`src/rtl/rx_cmd_parser.sv`:
```
// Frames the RX PIE bit stream into Gen2 commands (opcode decode, length count, CRC-5/CRC-16 check).
// Latency: cmd_done 1 clk after the final bit strobe; no backpressure, strobes are ignored until aborted.
module rx_cmd_parser (
   input  logic        clk,
   input  logic        reset,
   input  logic        bitin,
   input  logic        bitclk,
   input  logic        rx_overflow_reset,
   output logic        cmd_done,
   output logic [2:0]  cmd_code,
   output logic        cmd_err,
   output logic [1:0]  session,
   output logic [3:0]  q,
   output logic        dr,
   output logic        trext,
   output logic        target,
   output logic [1:0]  m,
   output logic [1:0]  sel,
   output logic [2:0]  updn,
   output logic [15:0] rn16
);

   typedef enum logic [1:0] {S_IDLE, S_RECV, S_DONE} state_t;

   localparam logic [4:0]  CRC5_PRESET  = 5'b01001;
   localparam logic [15:0] CRC16_PRESET = 16'hFFFF;
   localparam logic [15:0] CRC16_RESID  = 16'h1D0F;
   localparam logic [7:0]  OP_REQ_RN    = 8'b1100_0001;

   localparam logic [2:0] C_QREP = 3'd1;
   localparam logic [2:0] C_ACK  = 3'd2;
   localparam logic [2:0] C_QRY  = 3'd3;
   localparam logic [2:0] C_QADJ = 3'd4;
   localparam logic [2:0] C_REQ  = 3'd5;
   localparam logic [2:0] C_UNSP = 3'd7;

   state_t      state_q;
   logic        bitclk_q;
   logic [5:0]  cnt_q, cnt_d;
   logic [39:0] sr_q, sr_d;
   logic [7:0]  op_q, op_d;
   logic [4:0]  crc5_q, crc5_d;
   logic [15:0] crc16_q, crc16_d;
   logic        strobe;
   logic [2:0]  fin_code;

   always_comb begin
      strobe  = bitclk & ~bitclk_q;
      cnt_d   = (cnt_q == 6'd40) ? cnt_q : cnt_q + 6'd1;
      sr_d    = (cnt_q == 6'd40) ? sr_q : {sr_q[38:0], bitin};
      op_d    = op_q;
      if (cnt_q < 6'd8) begin
         op_d[3'd7 - cnt_q[2:0]] = bitin;
      end
      crc5_d  = {crc5_q[3:0], 1'b0} ^ ({5{crc5_q[4] ^ bitin}} & 5'b01001);
      crc16_d = {crc16_q[14:0], 1'b0} ^ ({16{crc16_q[15] ^ bitin}} & 16'h1021);

      // Opcode bits are only trusted up to the current count, so each
      // decision point looks at just the prefix received so far.
      fin_code = 3'd0;
      case (cnt_d)
         6'd4: begin
            if (op_d[7:6] == 2'b00)
               fin_code = C_QREP;
            else if (op_d[7:5] == 3'b101)
               fin_code = C_UNSP;
         end
         6'd8:  if (op_d[7:6] == 2'b11 && op_d != OP_REQ_RN) fin_code = C_UNSP;
         6'd9:  if (op_d[7:4] == 4'b1001) fin_code = C_QADJ;
         6'd18: if (op_d[7:6] == 2'b01) fin_code = C_ACK;
         6'd22: if (op_d[7:4] == 4'b1000) fin_code = C_QRY;
         6'd40: if (op_d == OP_REQ_RN) fin_code = C_REQ;
         default: fin_code = 3'd0;
      endcase
   end

   always_ff @(posedge clk or posedge reset) begin
      if (reset) begin
         state_q  <= S_IDLE;
         bitclk_q <= 1'b0;
         cnt_q    <= 6'd0;
         sr_q     <= 40'd0;
         op_q     <= 8'd0;
         crc5_q   <= CRC5_PRESET;
         crc16_q  <= CRC16_PRESET;
         cmd_done <= 1'b0;
         cmd_code <= 3'd0;
         cmd_err  <= 1'b0;
         session  <= 2'd0;
         q        <= 4'd0;
         dr       <= 1'b0;
         trext    <= 1'b0;
         target   <= 1'b0;
         m        <= 2'd0;
         sel      <= 2'd0;
         updn     <= 3'd0;
         rn16     <= 16'd0;
      end else begin
         bitclk_q <= bitclk;
         cmd_done <= 1'b0;
         if (rx_overflow_reset) begin
            // Abort beats a coincident strobe; decoded outputs stay as they were.
            state_q <= S_IDLE;
            cnt_q   <= 6'd0;
            sr_q    <= 40'd0;
            op_q    <= 8'd0;
            crc5_q  <= CRC5_PRESET;
            crc16_q <= CRC16_PRESET;
         end else if (strobe && state_q != S_DONE) begin
            state_q <= S_RECV;
            cnt_q   <= cnt_d;
            sr_q    <= sr_d;
            op_q    <= op_d;
            crc5_q  <= crc5_d;
            crc16_q <= crc16_d;
            if (fin_code != 3'd0) begin
               state_q  <= S_DONE;
               cmd_done <= 1'b1;
               cmd_code <= fin_code;
               case (fin_code)
                  C_QREP: begin
                     session <= sr_d[1:0];
                     cmd_err <= 1'b0;
                  end
                  C_ACK: begin
                     rn16    <= sr_d[15:0];
                     cmd_err <= 1'b0;
                  end
                  C_QRY: begin
                     dr      <= sr_d[17];
                     m       <= sr_d[16:15];
                     trext   <= sr_d[14];
                     sel     <= sr_d[13:12];
                     session <= sr_d[11:10];
                     target  <= sr_d[9];
                     q       <= sr_d[8:5];
                     cmd_err <= (crc5_d != 5'd0);
                  end
                  C_QADJ: begin
                     session <= sr_d[4:3];
                     updn    <= sr_d[2:0];
                     cmd_err <= 1'b0;
                  end
                  C_REQ: begin
                     rn16    <= sr_d[31:16];
                     cmd_err <= (crc16_d != CRC16_RESID);
                  end
                  default: cmd_err <= 1'b1;
               endcase
            end
         end
      end
   end

endmodule
```
`config.mk`:
```
export PLATFORM = ihp-sg13g2
export DESIGN_NAME = rx_cmd_parser
export DESIGN_NICKNAME = d
export VERILOG_FILES = /design/src/rtl/rx_cmd_parser.sv
export SDC_FILE = /design/constraint.sdc
export NUM_CORES = 1
export LEC_CHECK = 0
export ABC_AREA = 1
export BUFFER_PORTS_ARGS = -buffer_cell sg13g2_buf_4
export CAP_MARGIN = 0
export CORE_ASPECT_RATIO = 0.5
export CORE_MARGIN = 24
export CORE_UTILIZATION = 45
export DETAILED_ROUTE_END_ITERATION = 8
export SYNTH_ARGS = -nofsm -noshare
export SYNTH_HDL_FRONTEND = slang
export SYNTH_SLANG_ARGS = --single-unit
```
`constraint.sdc`:
```
create_clock -name clk -period 4 [get_ports clk]
set_input_delay 0 -clock clk [delete_from_list [all_inputs] [get_ports clk]]
set_output_delay 0 -clock clk [all_outputs]
set_load 0.01 [all_outputs]
```
; Word level (Yosys, flattened, before mapping)
; Cells that the tools add are included.
[word_totals]
register_bits = 107
inputBits = 5
[op_classes]
reduce_logical = 15
add_sub_neg = 2
eq_ne = 21
n_bitwise = 7
n_mux = 33
n_lt_le_gt_ge = 3
[op_table]
columns = op, count
row1 = two-way mux 33 bit, 3
row2 = two-way mux 16 bit, 2
row3 = case mux 16 bit (2 select lines), 1
row4 = two-way mux 8 bit, 3
row5 = two-way mux 6 bit, 3
row6 = case mux 3 bit (6 select lines), 1
row7 = "inequality test 16 x 13 -> 1 bit, second input constant", 1
row8 = AND reduction 4 bit, 4
row9 = bitwise XOR 16 x 13 -> 16 bit, 1
row10 = two-way mux 3 bit, 5
row11 = "equality test 6 x 4 -> 1 bit, second input constant", 2
row12 = "equality test 6 x 5 -> 1 bit, second input constant", 2
row13 = "equality test 6 bit, second input constant", 2
row14 = two-way mux 2 bit, 5
row15 = two-way mux 5 bit, 2
row16 = "equality test 3 bit, second input constant", 3
row17 = bitwise mux 8 bit, 1
row18 = "equality test 4 bit, second input constant", 2
row19 = "equality test 8 bit, second input constant", 1
row20 = "inequality test 8 bit, second input constant", 1
row21 = "adder 6 x 1 -> 6 bit, second input constant", 1
row22 = "equality test 3 x 2 -> 1 bit, second input constant", 2
row23 = "equality test 6 x 3 -> 1 bit, second input constant", 1
row24 = "less-than comparator 6 x 4 -> 1 bit, second input constant", 1
row25 = other kinds (22), 31

; Logic depth before layout (Yosys ltp)
[depth]
ltp_word = 15
depth_mapped = 19
mapped_depth_nobuf = 17

; Worst setup path before layout
; OpenSTA, ideal clock, no wires.
[synth_timing]
kind = register to register
start = register cnt_q[4]
end = register rn16[0]
slack_ps = 2358
required_ps = 3881
setup_time_ps = 119
stages_incl_launch_ff = 19
arrival_time_ps = 1524
synth_period_minus_slack_ps = 1642
path_cell_list = dfrbpq_1 > buf_8 > nor2_2 > nand3_1 > inv_2 > nand2_2 > nand2_2 > nand2_2 > nor2_2 > nand2_2 > nand2_2 > nand3_1 > nor3_2 > nor2b_2 > buf_4 > nand2_2 > buf_8 > nand2_2 > nand2_2
[synth_via]
elab_chain_cells = 9
[synth_lines]
columns = item, line_no
row1 = start: declaration, 39  ; logic [5:0] cnt_q, cnt_d;
row2 = start signal: assignment, 111  ; cnt_q <= cnt_d;
row3 = less-than comparator 6 x 4 -> 1 bit, 52  ; if (cnt_q < 6'd8) begin
row4 = two-way mux 8 bit, 52
row5 = "inequality test 8 bit, or another cell as far along", 68  ; 6'd8: if (op_d[7:6] == 2'b11 && op_d != OP_REQ_RN) fin_code = C_UNSP;
row6 = logical AND 1 bit or two-way mux 3 bit (tied branches), "68, 65"
row7 = "two-way mux 3 bit, on equally long branches", "68, 63"
row8 = case mux 3 bit (6 select lines), 61  ; case (cnt_d)
row9 = equality test 3 bit or equality test 3 x 2 -> 1 bit (tied branches), 120  ; case (fin_code)
row10 = nonzero test 2 bit (no line), --
row11 = AND reduction 4 bit (no line), --
row12 = end signal: assignment, 126  ; rn16 <= sr_d[15:0];
row13 = end signal: assignment, 145  ; rn16 <= sr_d[31:16];
row14 = end: declaration, 20  ; output logic [15:0] rn16
; Parallel ways exist; a longest one is shown, timed or not. The select of a mux whose other input is x is not followed.
; A chain may end at the register's enable or synchronous reset.

; Final worst setup path
[layout_timing]
start = register cnt_q[1]
end = register rn16[7]
[layout_via]
elab_chain_cells = 14
[layout_lines]
columns = item, line_no
row1 = subtractor 3 bit, 53  ; op_d[3'd7 - cnt_q[2:0]] = bitin;
row2 = less-than comparator 3 x 4 -> 1 bit (not written as such) or >= comparator 3 x 1 -> 1 bit (tied branches), 53
row3 = logical AND 1 bit (not written as such), 53
row4 = two-way mux 1 bit (not written as such), 53
row5 = demux 1 bit (select 3 bit), 53
row6 = bitwise mux 8 bit, 53
row7 = two-way mux 8 bit, 52
row8 = "inequality test 8 bit, or another cell as far along", 68
row9 = logical AND 1 bit or two-way mux 3 bit (tied branches), "68, 65"
row10 = "two-way mux 3 bit, on equally long branches", "68, 63"
row11 = case mux 3 bit (6 select lines), 61
row12 = equality test 3 bit or equality test 3 x 2 -> 1 bit (tied branches), 120
row13 = nonzero test 2 bit (no line), --
row14 = AND reduction 4 bit (no line), --
; Parallel ways exist; a longest one is shown, timed or not. The select of a mux whose other input is x is not followed.

==> results.py <==
metrics = {
    "final_layout": {
        "finalNetCount": 774,
        "multi_input_comb_area_um2": 4150,
        "n_antenna_cell": 0,
        "finalInstanceArea_um2": 11600,
        "area_growth_syn_to_layout_pct": 14.7,
        "regArea_um2": 5240,
        "drive_gt1_share_pct": 13.3,
        "fillers": 1244,
    },
    "timing": {
        "maxSlewHeadroom_pct": 82.7,
        "setup_viol": 0,
        "hold_viol": 0,
        "drv_fanout": 1,
        "final.setup.tns_ns": 0,
        "max_freq_mhz": 454,
        "slew_violations": 0,
        "rsz0062_at_grt": "no",
        "tightest_slew_ns": 0.433,
        "min_period_ns": 2.20,
        "fin_skew_ns": 0.0142,
        "period_share_pct": 55.0,
    },
    "synthesis": {
        "synth_top_cells_by_count": "171 x nand2_1, 126 x o21ai_1, 107 x dfrbpq_1, 54 x inv_1, 42 x nand3_1",
        "synth_largest_area_cell": "dfrbpq_1",
        "synthFlopType": "dfrbpq_1",
        "synth_top_area_share_pct": 52.0,
        "synth_area_um2": 10100,
        "avgSynthCellArea_um2": 14.7,
        "synth_cell_type_count": 25,
        "yosysSeqAreaShare_pct": 52.0,
        "synth_seq_cells": 107,
        "synthCells": 685,
        "synth.most_common_cell": "nand2_1",
        "syn-num-nets": 690,
        "yosysWarnings": 1,
        "synth.area.top_cells": "dfrbpq_1 52%, nand2_1 12%, o21ai_1 11%",
    },
    "route": {
        "drt-total-wl_mm": 18.4,
        "num_vias": 4735,
        "wl_metal2_mm": 9.43,
        "post-route-drc-count": 0,
        "dr_wl_metal4_um": 601,
        "wl_metal3_mm": 8.36,
        "viasPerCell": 6.13,
        "wl_per_cell_um": 23.8,
        "drtIter0Drc": 202,
        "ant_nets": 0,
        "dr.pass1.iters": 4,
    },
    "power": {
        "pwr-share-comb_pct": 2.9,
        "p_switching_uw": 369,
        "p_clk_share_pct": 37.4,
        "pwr_density_cell_nw_per_um2": 212,
        "leakage_uw": 0.689,
        "seq_power_share_pct": 59.7,
        "internal-power_uw": 2080,
        "peakVddDrop_v": 0.00278,
        "switching_share_pct": 15.1,
    },
    "clocking": {
        "clock_latency_ns": 0.30,
        "clkSlewWorstSetupHoldPaths_ns": 0.03,
        "htreeDepth": 4,
        "numCtsBuffers": 17,
        "clk_path_buf_depth": 2,
        "cts_tree": "done",
        "cts.sinks": 107,
        "root_buffer": "buf_8",
    },
    "floorplanning": {
        "chipHeight_um": 154,
        "start_util_pct": 46.7,
        "boundaryPins": 42,
        "die-area_um2": 40000,
        "row_count": 27,
        "coreArea_um2": 21600,
        "num_tap_cells": 0,
        "die_w_um": 260,
    },
    "place": {
        "place.gp.congestion": 0.498,
        "placed_area_um2": 10700,
        "io_buffers": 41,
        "hpwl_mm": 14.3,
    },
    "worst_setup_path": {
        "required_ns": 4.19,
        "startpoint_type": "register",
        "cp.arrival_ns": 2.39,
        "crit_type": "reg2reg",
        "critPathMaxFanout": 8,
        "cp-end-kind": "register",
    },
    "status": {
        "violations": "fanout limit",
        "status": "complete, but fails checks",
    },
    "flow_run": {
        "maxCapViolations": 0,
    },
    "min_path": {
        "hold_class": "in2reg",
    },
    "global_route": {
        "grt_pass1_wl_mm": 29.8,
        "grt_pass1_vias": 4911,
        "antenna_found_initial": 0,
        "track_usage_pct": 6.26,
        "grt_max_degree": 17,
        "grt_overflow": 0,
    },
}
## worst max-delay path, stage by stage (launching register included)
cell and delay [ns]:
dfrbpq_1 0.24, inv_1 0.10, nor2_2 0.12, nand3_1 0.16, inv_2 0.06, nand2_2 0.05
nand2_2 0.05, nand2_2 0.08, nor2_2 0.10, nand3_1 0.27, nand2_1 0.14, nor3_2 0.08
nor2b_2 0.12, buf_1 0.16, buf_1 0.17, nand3_1 0.11, nand2_2 0.05
## sequential cells by signal, summed over array words and instances (netlist names), 4 cells and up
name	cells
cnt_q	6
crc16_q	16
op_q	8
sr_q	32
crc5_q	5
rn16	16
q	4
## cell families after synthesis
| family | after synthesis | synth area share [%] |
|---|---|---|
| compound gates | 140 | 12.6 |
| simple gates | 337 | 27.8 |
| xor+xnor | 5 | 0.720 |
| flops | 107 | 52.0 |
| buf+inv | 96 | 6.87 |
## power by group through the flow
stage                     Combinational (µW)  Sequential, µW  Clock [µW]
after global routing                    79.5            1460         972
after global placement                  69.5            1480           0
after CTS                               71.1            1460         927
after detailed placement                68.4            1480           0
after floorplan                         46.4            1480           0
final                                   70.6            1460         917
## cell type report
cell class                      count  area share, %
Clock buffer                       17           6.48
Clock inverter                      5          0.235
Inverter                           57           2.73
Multi-Input combinational cell    482           35.9
Sequential cell                   107           45.3
Timing Repair Buffer              104           9.34
## metal layers
| metal | vias up | track usage, % | share of wire [%] |
|---|---|---|---|
| Metal1 | 2468 | - | - |
| Metal2 | 2169 | 15.4 | 51 |
| Metal3 | 98 | 10.2 | 45 |
| Metal4 | 0 | 0 | 3.3 |
| Metal5 | - | 0 | 0 |
## stage by stage
| step | cells | utilization (%) | power, µW | worst slack, ns | hold WS [ns] |
|---|---|---|---|---|---|
| global placement | 747 | 49.7 | 1550 | 1.89 | 0.0981 |
| floorplan | 685 | - | 1530 | 1.95 | 0.0322 |
| detailed placement | 747 | 49.7 | 1550 | 1.80 | 0.0979 |
| global route | 772 | 53.5 | 2510 | 1.53 | 0.0639 |
| CTS | 772 | 53.5 | 2460 | 1.81 | 0.0438 |
| finish | 772 | 53.5 | 2450 | 1.80 | 0.0459 |
## path summary, 6_finish.rpt
check	end	slack, ns	startpoint	cells after the start
setup / recovery	rn16[7]$_DFFE_PP0P_	1.80	cnt_q[1]$_DFFE_PP0P_	16
hold / removal	crc5_q[0]$_DFFE_PP1P_	0.05	bitin	4
setup reg to reg	rn16[7]$_DFFE_PP0P_	1.80	cnt_q[1]$_DFFE_PP0P_	16
hold reg to reg	crc5_q[1]$_DFFE_PP0P_	0.28	crc5_q[0]$_DFFE_PP1P_	1
max in group asynchronous	op_q[7]$_DFFE_PP0P_	2.89	reset	6
min in group asynchronous	crc16_q[7]$_DFFE_PP1P_	0.33	reset	3
## repair_timing
action	4_1_cts	5_1_grt
hold endpoints to repair	4	0
resized for setup	0	0
setup buffers	0	0
hold buffers	3	0
## cells in the final DEF, fill, tap and decap left out
| cell type | instances |
|---|---|
| a21oi_1 | 12 |
| a22oi_1 | 2 |
| and2_1 | 1 |
| buf_1 | 60 |
| buf_16 | 16 |
| buf_4 | 41 |
| buf_8 | 1 |
| dfrbpq_1 | 107 |
| dlygate4sd3_1 | 3 |
| inv_1 | 59 |
| inv_2 | 3 |
| nand2_1 | 171 |
| nand2_2 | 29 |
| nand2b_1 | 28 |
| nand3_1 | 42 |
| nand3b_1 | 3 |
| nand4_1 | 8 |
| nor2_1 | 31 |
| nor2_2 | 10 |
| nor2b_1 | 2 |
| nor2b_2 | 2 |
| nor3_1 | 8 |
| nor3_2 | 1 |
| nor4_1 | 1 |
| o21ai_1 | 126 |
| xnor2_1 | 4 |
| xor2_1 | 1 |
Note: power is estimated with default switching activity, not from simulation.
